**config.mk**
```make
export PLATFORM = ihp-sg13g2
export DESIGN_NAME = nios_pio_ext
export DESIGN_NICKNAME = d
export VERILOG_FILES = /design/src/rtl/nios_pio_pkg.sv /design/src/rtl/nios_pio_edge_sync.sv /design/src/rtl/nios_pio_ext.sv
export SDC_FILE = /design/constraint.sdc
export NUM_CORES = 1
export LEC_CHECK = 0
export BUFFER_PORTS_ARGS = -buffer_cell sg13g2_buf_1
export CELL_PAD_IN_SITES_DETAIL_PLACEMENT = 1
export CELL_PAD_IN_SITES_GLOBAL_PLACEMENT = 1
export CORE_MARGIN = 18
export CORE_UTILIZATION = 44
export CTS_BUF_LIST = sg13g2_buf_8
export DETAILED_ROUTE_END_ITERATION = 16
export GPL_TIMING_DRIVEN = 1
export PLACE_DENSITY = 0.86
export SLEW_MARGIN = 20
export SYNTH_ARGS = -nofsm -noshare
export SYNTH_HDL_FRONTEND = slang
export SYNTH_SLANG_ARGS = --single-unit
```
**constraint.sdc**
```tcl
create_clock -name clk -period 0.92 [get_ports clk]
set_input_delay 0.092 -clock clk [delete_from_list [all_inputs] [get_ports clk]]
set_output_delay 0.092 -clock clk [all_outputs]
set_load 0.01 [all_outputs]
```
**src/rtl/nios_pio_pkg.sv**
```systemverilog
// Shared constants for the extended PIO: register word offsets and edge-select encodings.
package nios_pio_pkg;

    typedef enum logic [2:0] {
        REG_DATA   = 3'd0,
        REG_DIR    = 3'd1,
        REG_MASK   = 3'd2,
        REG_EDGE   = 3'd3,
        REG_OUTSET = 3'd4,
        REG_OUTCLR = 3'd5
    } reg_off_e;

    localparam int EDGE_RISE = 0;
    localparam int EDGE_FALL = 1;
    localparam int EDGE_ANY  = 2;

    // Final value of the post-reset arming counter; capture is enabled once it is reached.
    localparam logic [1:0] ARM_DONE = 2'd3;

endpackage

```
**src/rtl/nios_pio_edge_sync.sv**
```systemverilog
// One input bit: two-flop synchroniser, previous-sample register and edge detector.
module nios_pio_edge_sync
    import nios_pio_pkg::*;
#(
    parameter int EDGE_TYPE = EDGE_RISE
) (
    input  logic clk,
    input  logic reset_n,
    input  logic in_i,
    output logic sync_o,
    output logic edge_o
);

    logic sync1_q;
    logic sync2_q;
    logic prev_q;

    always_ff @(posedge clk or negedge reset_n) begin
        if (!reset_n) begin
            sync1_q <= 1'b0;
            sync2_q <= 1'b0;
            prev_q  <= 1'b0;
        end else begin
            sync1_q <= in_i;
            sync2_q <= sync1_q;
            prev_q  <= sync2_q;
        end
    end

    always_comb begin
        edge_o = 1'b0;
        case (EDGE_TYPE)
            EDGE_RISE: edge_o = sync2_q & ~prev_q;
            EDGE_FALL: edge_o = ~sync2_q & prev_q;
            default:   edge_o = sync2_q ^ prev_q;
        endcase
    end

    assign sync_o = sync2_q;

endmodule

```
**src/rtl/nios_pio_ext.sv**
```systemverilog
// Avalon-style PIO with direction, interrupt mask, edge capture and atomic set/clear of outputs.
module nios_pio_ext
    import nios_pio_pkg::*;
#(
    parameter int unsigned           DATA_WIDTH  = 11,
    parameter logic [DATA_WIDTH-1:0] RESET_VALUE = '0,
    parameter int                    EDGE_TYPE   = EDGE_RISE
) (
    input  logic                  clk,
    input  logic                  reset_n,
    input  logic [2:0]            address,
    input  logic                  chipselect,
    input  logic                  write_n,
    input  logic [31:0]           writedata,
    output logic [31:0]           readdata,
    input  logic [DATA_WIDTH-1:0] in_port,
    output logic [DATA_WIDTH-1:0] out_port,
    output logic [DATA_WIDTH-1:0] oe,
    output logic                  irq
);

    logic [DATA_WIDTH-1:0] data_out_q, data_out_d;
    logic [DATA_WIDTH-1:0] dir_q,      dir_d;
    logic [DATA_WIDTH-1:0] mask_q,     mask_d;
    logic [DATA_WIDTH-1:0] edge_q,     edge_d;
    logic [31:0]           readdata_q, readdata_d;
    logic [1:0]            arm_cnt_q,  arm_cnt_d;

    logic [DATA_WIDTH-1:0] sync_w;
    logic [DATA_WIDTH-1:0] det_w;
    logic [DATA_WIDTH-1:0] wdata;
    logic                  wr_en;
    logic                  armed;
    logic                  unused_wr_bits;

    for (genvar i = 0; i < DATA_WIDTH; i++) begin : g_bit
        nios_pio_edge_sync #(
            .EDGE_TYPE(EDGE_TYPE)
        ) u_edge_sync (
            .clk    (clk),
            .reset_n(reset_n),
            .in_i   (in_port[i]),
            .sync_o (sync_w[i]),
            .edge_o (det_w[i])
        );
    end

    assign wdata          = writedata[DATA_WIDTH-1:0];
    assign unused_wr_bits = ^writedata;
    assign wr_en          = chipselect && !write_n;
    assign armed          = (arm_cnt_q == ARM_DONE);

    always_comb begin
        data_out_d = data_out_q;
        dir_d      = dir_q;
        mask_d     = mask_q;
        arm_cnt_d  = armed ? arm_cnt_q : arm_cnt_q + 2'd1;

        if (wr_en) begin
            case (address)
                REG_DATA:   data_out_d = wdata;
                REG_DIR:    dir_d      = wdata;
                REG_MASK:   mask_d     = wdata;
                REG_OUTSET: data_out_d = data_out_q | wdata;
                REG_OUTCLR: data_out_d = data_out_q & ~wdata;
                default:    ;
            endcase
        end

        // Clear is applied first so a coincident detected edge re-sets the bit.
        edge_d = edge_q;
        if (wr_en && (address == REG_EDGE)) begin
            edge_d = edge_q & ~wdata;
        end
        if (armed) begin
            edge_d = edge_d | det_w;
        end

        readdata_d = '0;
        case (address)
            REG_DATA: readdata_d[DATA_WIDTH-1:0] = sync_w;
            REG_DIR:  readdata_d[DATA_WIDTH-1:0] = dir_q;
            REG_MASK: readdata_d[DATA_WIDTH-1:0] = mask_q;
            REG_EDGE: readdata_d[DATA_WIDTH-1:0] = edge_q;
            default:  ;
        endcase
    end

    always_ff @(posedge clk or negedge reset_n) begin
        if (!reset_n) begin
            data_out_q <= RESET_VALUE;
            dir_q      <= '0;
            mask_q     <= '0;
            edge_q     <= '0;
            readdata_q <= '0;
            arm_cnt_q  <= '0;
        end else begin
            data_out_q <= data_out_d;
            dir_q      <= dir_d;
            mask_q     <= mask_d;
            edge_q     <= edge_d;
            readdata_q <= readdata_d;
            arm_cnt_q  <= arm_cnt_d;
        end
    end

    assign out_port = data_out_q;
    assign oe       = dir_q;
    assign readdata = readdata_q;
    assign irq      = |(edge_q & mask_q);

endmodule

```
==> flow_summary.toml, run 1 <==
[run_status]
status = "complete, but fails checks"
violations = "fanout limit, setup timing"

[cts]
root_buffer = "buf_8"
cts.reportedPaths.clkPinSlew_ns = 0.03
htree_levels = 4
numCtsBuffers = 17
clkLatencyLatePin_ns = 0.23
cts_tree = "done"
cts.sinks = 90
cts_max_path_buffers = 2

[final_layout]
drive_gt1_share_pct = 13.0
final_core_util_pct = 54.1
n_fill_cell = 903
final_nets = 454
diodes = 0
area_delta_synth_final_pct = 21.0
postLayoutCellArea_um2 = 8010

[worst_setup_path]
crit_type = "flip-flop to output pin"
cp-end-kind = "output pin"
r2r_start = "arm_cnt_q[1]$_DFFE_PN0N_"
critPathArrivalTime_ns = 0.94
cp-start-kind = "flip-flop"
required_ns = 0.83
critPathMaxFanout = 3
worstSetupStartpoint = "edge_q[2]$_DFF_PN0_"

[global_routing]
antenna_found_initial = 0
grt_pass1_vias = 2736
grt_max_degree = 17
grt-ovfl-total = 0
grt_use_total_pct = 7.12
grt_pass1_wl_um = 19800

[floorplan]
die_h_um = 159
n_tap_cell = 0
start_util_pct = 44.7
core_region_area_um2 = 14800
die-area_um2 = 25200
die_w_um = 159
io_pins = 105
rows = 32

[route]
drc = 0
dr.first_iter.drc_count = 131
wl_per_cell_um = 31.6
vias = 2419
via_per_inst = 5.93
wl_um = 12900
wl_metal2_um = 7240
first_pass_iters = 4
drtAntennaViolNets = 0
wl_metal3_um = 5370
metal4_length_um = 280

[sta]
clock_skew_ns = 0.00413
finalSetupViolations = 1
period_minus_slack_ns = 1.03
period_share_pct = 112
drv_fanout = 1
maxSlewHeadroom_pct = 84.3
rsz0062_at_grt = "yes"
hold_violations = 0
final.setup.worst_slack_ns = -0.109
tightest_slew_ns = 0.394
drv_slew = 0
clock.fmax_ghz = 0.972

[placement]
dpl_cell_area_um2 = 7340
dpl.hpwl_um = 9980
routabilityCongestion = 0.509
io_buffer_count = 62
dp_slack_ns = -0.110

[synthesis]
synth.yosys.seq_area_share_pct = 66.6
synth.area.top_cells = "dfrbpq_1 67%, mux4_1 6.3%, mux2_1 6.0%, o21ai_1 3.8%, buf_1 2.6%"
yosysWarningCount = 1
synth_common_cells = "90 x dfrbpq_1, 28 x o21ai_1, 24 x buf_1"
ys_types = 26
synth_top_cell_area_share_pct = 66.6
syn_area_um2 = 6620
synthFlopType = "dfrbpq_1"
yosys_register_bits = 90
synthCells = 279
syn_area_per_cell_um2 = 23.7
synth_largest_area_cell = "dfrbpq_1"
synth.most_common_cell = "dfrbpq_1"

[job]
cap_violations = 0

[power]
powerDensity_nw_per_um2 = 1120
vdd_drop_max_uv = 14800
leakagePower_nw = 445

[worst_hold_path]
min_from = "writedata[0]"
hold_path_class = "input port to flip-flop"
==> registers in the layout (all words and copies together) (netlist names) <==
signal / flops
g_bit.u_edge_sync.sync_o: 11
mask_q: 11
g_bit.u_edge_sync.sync1_q: 11
out_port: 11
arm_cnt_q: 2
g_bit.u_edge_sync.prev_q: 11
readdata: 11
oe: 11
edge_q: 11
==> placed cells by master, fill, tap and decap left out <==
cell type	Yosys	routed
nor3_2	2	2
nand2b_1	13	13
and4_1	1	1
buf_8	3	23
a22oi_1	13	13
nand3_1	2	2
and2_1	11	11
inv_1	12	18
buf_4	2	3
or2_1	1	1
dfrbpq_2	0	8
nor2b_2	1	1
dfrbpq_1	90	82
tielo	1	21
inv_4	1	1
o21ai_1	28	28
nand2_2	1	1
mux2_1	22	22
and3_2	1	1
buf_1	24	86
nand2_1	19	19
nor2_1	4	4
mux4_1	11	11
nand4_1	1	1
a21oi_1	11	11
inv_2	1	1
buf_2	3	12
dlygate4sd3_1	0	11
==> worst max-delay path: stages, from the launching register on <==
cell and delay, ns:
dfrbpq_2 0.20, a22oi_1 0.12, and4_1 0.19, nand3_1 0.09
buf_2 0.10
==> per-stage QoR <==
stage                     std cells  power (mW)  hold WS [ns]  TNS, ns
after global placement          369        6.60         0.176   -0.326
after CTS                       408        9.04        0.0888   -0.130
final                           408        8.99        0.0977   -0.109
after global routing            408        9.29        0.0852   -0.193
after detailed placement        369        6.65         0.178    -1.40
after floorplan                 299        6.26         0.124        0
==> cell type report <==
type | instances | area, um^2 | area share (%)
Sequential cell | 90 | 4420 | 55.2
Multi-Input combinational cell | 142 | 1820 | 22.7
Timing Repair Buffer | 118 | 1100 | 13.7
Clock buffer | 17 | 401 | 5.01
Tie cell | 21 | 152 | 1.90
Inverter | 14 | 83.5 | 1.04
Clock inverter | 6 | 32.7 | 0.408
==> path summary, 6_finish.rpt <==
check                                                        end  slack (ns)  cells after the start
min in group asynchronous  g_bit[3].u_edge_sync.prev_q$_DFF_PN0_        0.17                      2
max reg2reg                                  edge_q[7]$_DFF_PN0_        0.21                      3
max in group asynchronous                  mask_q[7]$_DFFE_PN0P_        0.45                      3
max                                                          irq       -0.11                      4
min                                      out_port[0]$_DFFE_PN0P_         0.1                      3
min reg2reg                g_bit[9].u_edge_sync.sync_o$_DFF_PN0_        0.19                      0
==> repair_timing <==
item	in CTS	in global routing
pin swaps	4	0
setup buffers	5	0
hold buffers	11	0
endpoints found under the setup margin	1	1
gates resized for setup	9	0
hold endpoints to repair	11	0
==> metal layers <==
| metal | share of wire [%] | global-route usage (%) |
|---|---|---|
| Metal4 | 2.2 | 0 |
| Metal3 | 42 | 10.6 |
| Metal5 | 0 | 0 |
| Metal2 | 56 | 18.9 |
==> cell families (layout without fill, tap and decap cells) <==
| kind of cell | count (synthesis) | in the layout | share of synthesized area [%] |
|---|---|---|---|
| flip-flops | 90 | 90 | 66.6 |
| AND/OR/NAND/NOR | 57 | 57 | 7.65 |
| AO/OA/AOI/OAI | 52 | 52 | 7.47 |
| buffers and inverters | 46 | 155 | 5.81 |
| multiplexers | 33 | 33 | 12.4 |
| other | 1 | 21 | 0.110 |
==> where the power goes <==
part / switching [mW] / internal [mW]
Clock: 0.972 / 1.36
Sequential: 0.172 / 5.65
Combinational: 0.405 / 0.425
Total: 1.55 / 7.44
(Power assumes the default switching activity.)
==> run 2: changes to the inputs <==
--- a/config.mk
+++ b/config.mk
@@ -14,6 +14,7 @@
 export DETAILED_ROUTE_END_ITERATION = 16
 export GPL_TIMING_DRIVEN = 1
 export PLACE_DENSITY = 0.86
+export SETUP_SLACK_MARGIN = 0.4
 export SLEW_MARGIN = 20
 export SYNTH_ARGS = -nofsm -noshare
 export SYNTH_HDL_FRONTEND = slang
==> run 2 against run 1 <==
  * The flow still finishes with violations (fanout limit, setup timing)
  * Non-clock buffer count is 26 higher
  * Sequential cell count stayed put
  * Total power is 7.4% higher
  * Largest cell class unchanged
==> flow_summary.toml, run 2 (same netlist as run 1, synthesis figures left out) <==
[run_status]
status = "complete, but fails checks"
violations = "fanout limit, setup timing"

[route]
drc = 0
wl_um = 15700
wl_metal3_um = 6010
wl_per_cell_um = 35.7
vias = 2753
via_per_inst = 6.26
drtAntennaViolNets = 0
dr.first_iter.drc_count = 196
wl_metal2_um = 9180
metal4_length_um = 500
first_pass_iters = 4

[sta]
rsz0062_at_grt = "yes"
period_share_pct = 115
period_minus_slack_ns = 1.06
drv_slew = 0
final.setup.worst_slack_ns = -0.142
clock_skew_ns = 0.00606
drv_fanout = 1
maxSlewHeadroom_pct = 91.2
tightest_slew_ns = 0.220
setup_tns_ns = -0.142
finalSetupViolations = 1
hold_violations = 0
clock.fmax_ghz = 0.942

[global_routing]
grt_max_degree = 17
antenna_found_initial = 0
grt_use_total_pct = 8.26
grt-ovfl-total = 0
grt_pass1_vias = 2887
grt_pass1_wl_um = 22900

[worst_setup_path]
critPathArrivalTime_ns = 0.97
critPathMaxFanout = 2
required_ns = 0.83
cp-end-kind = "output pin"
rr_worst_depth = 4
crit_type = "flip-flop to output pin"
cp-start-kind = "flip-flop"

[floorplan]
die_h_um = 159
die-area_um2 = 25200
io_pins = 105
rows = 32
die_w_um = 159
n_tap_cell = 0
core_region_area_um2 = 14800
start_util_pct = 44.7

[power]
switching_share_pct = 18.2
p_clk_share_pct = 25.1
power_frac_seq_pct = 61.3
powerDensity_nw_per_um2 = 1090
power_switching_mw = 1.76
leakagePower_nw = 405
vdd_drop_max_uv = 19800
comb_power_share_pct = 13.5
internal-power_mw = 7.90

[placement]
dp_slack_ns = -0.0469
dpl.hpwl_um = 10000
io_buffer_count = 62
routabilityCongestion = 0.508
place_inst = 368

[final_layout]
final_nets = 480
final_common_cell = "buf_1"
final_core_util_pct = 60.0
layout_common_cells = "54 x buf_1, 51 x buf_8, 47 x dfrbpq_2"
multi_input_area_um2 = 1840
drive_gt1_share_pct = 35.2
n_fill_cell = 869
diodes = 0
register_area_um2 = 4490
area_delta_synth_final_pct = 34.2
finalNonFillerCells = 440

[cts]
cts_tree = "done"
root_buffer = "buf_8"
cts_max_path_buffers = 2
htree_levels = 4
cts.reportedPaths.clkPinSlew_ns = 0.04
numCtsBuffers = 17
cts.sinks = 90
clkLatencyLatePin_ns = 0.23

[worst_hold_path]
holdPathStages = 2
hold_path_class = "input port to flip-flop"

[job]
cap_violations = 0
## run 2: area by class of cell
type | count | area share [%]
tie | 21 | 1.71
multi-input combinational | 142 | 20.7
timing repair buffer | 144 | 20.8
clock buffer | 17 | 4.51
clock inverter | 12 | 0.735
inverter | 14 | 1.00
sequential | 90 | 50.6
## run 2: metal layers
layer	part of all wire, %	GRT usage, %	vias up
Metal5	0	0	-
Metal4	3.2	0.268	0
Metal3	38	11.4	97
Metal2	58	22.8	1335
Metal1	-	-	1321
## run 2: worst max-delay path, stage by stage, from the launching register on
cell and delay (ns):
dfrbpq_2 0.19, a22oi_1 0.17, and4_1 0.20, nand3_1 0.08, buf_2 0.10
## run 2: per-stage QoR
stage / instance area [um^2] / hold slack [ns] / power [mW]
detailed placement: 7280 / 0.177 / 6.65
floorplan: 6880 / 0.124 / 6.29
finish: 8890 / 0.117 / 9.66
CTS: 8720 / 0.101 / 9.53
global route: 8890 / 0.0950 / 9.97
global placement: 7270 / 0.177 / 6.59
## run 2: repair_timing
item                                    4_1_cts  5_1_grt
setup buffers                                26        6
pin swaps                                     7        5
gates resized for setup                     131       19
endpoints found under the setup margin      103      118
hold buffers                                 11        0
hold endpoints to repair                     11        0
## run 2: final timing paths
| kind | startpoint | to | slack (ns) |
|---|---|---|---|
| worst max-delay path | mask_q[4]$_DFFE_PN0P_ | irq | -0.14 |
| worst min-delay path | writedata[7] | mask_q[7]$_DFFE_PN0P_ | 0.12 |
| worst max register to register | mask_q[4]$_DFFE_PN0P_ | readdata[4]$_DFF_PN0_ | 0.17 |
| worst min register to register | g_bit[5].u_edge_sync.sync1_q$_DFF_PN0_ | g_bit[5].u_edge_sync.sync_o$_DFF_PN0_ | 0.19 |
| max in group asynchronous | reset_n | mask_q[1]$_DFFE_PN0P_ | 0.48 |
| min in group asynchronous | reset_n | g_bit[6].u_edge_sync.prev_q$_DFF_PN0_ | 0.16 |
## run 2: power groups by stage
stage / combinational (mW) / sequential [mW] / clock, mW
after floorplan: 0.425 / 5.87 / 0
after global placement: 0.739 / 5.85 / 0
after detailed placement: 0.771 / 5.88 / 0
after CTS: 1.21 / 5.90 / 2.42
after global routing: 1.40 / 5.95 / 2.61
final: 1.31 / 5.92 / 2.43
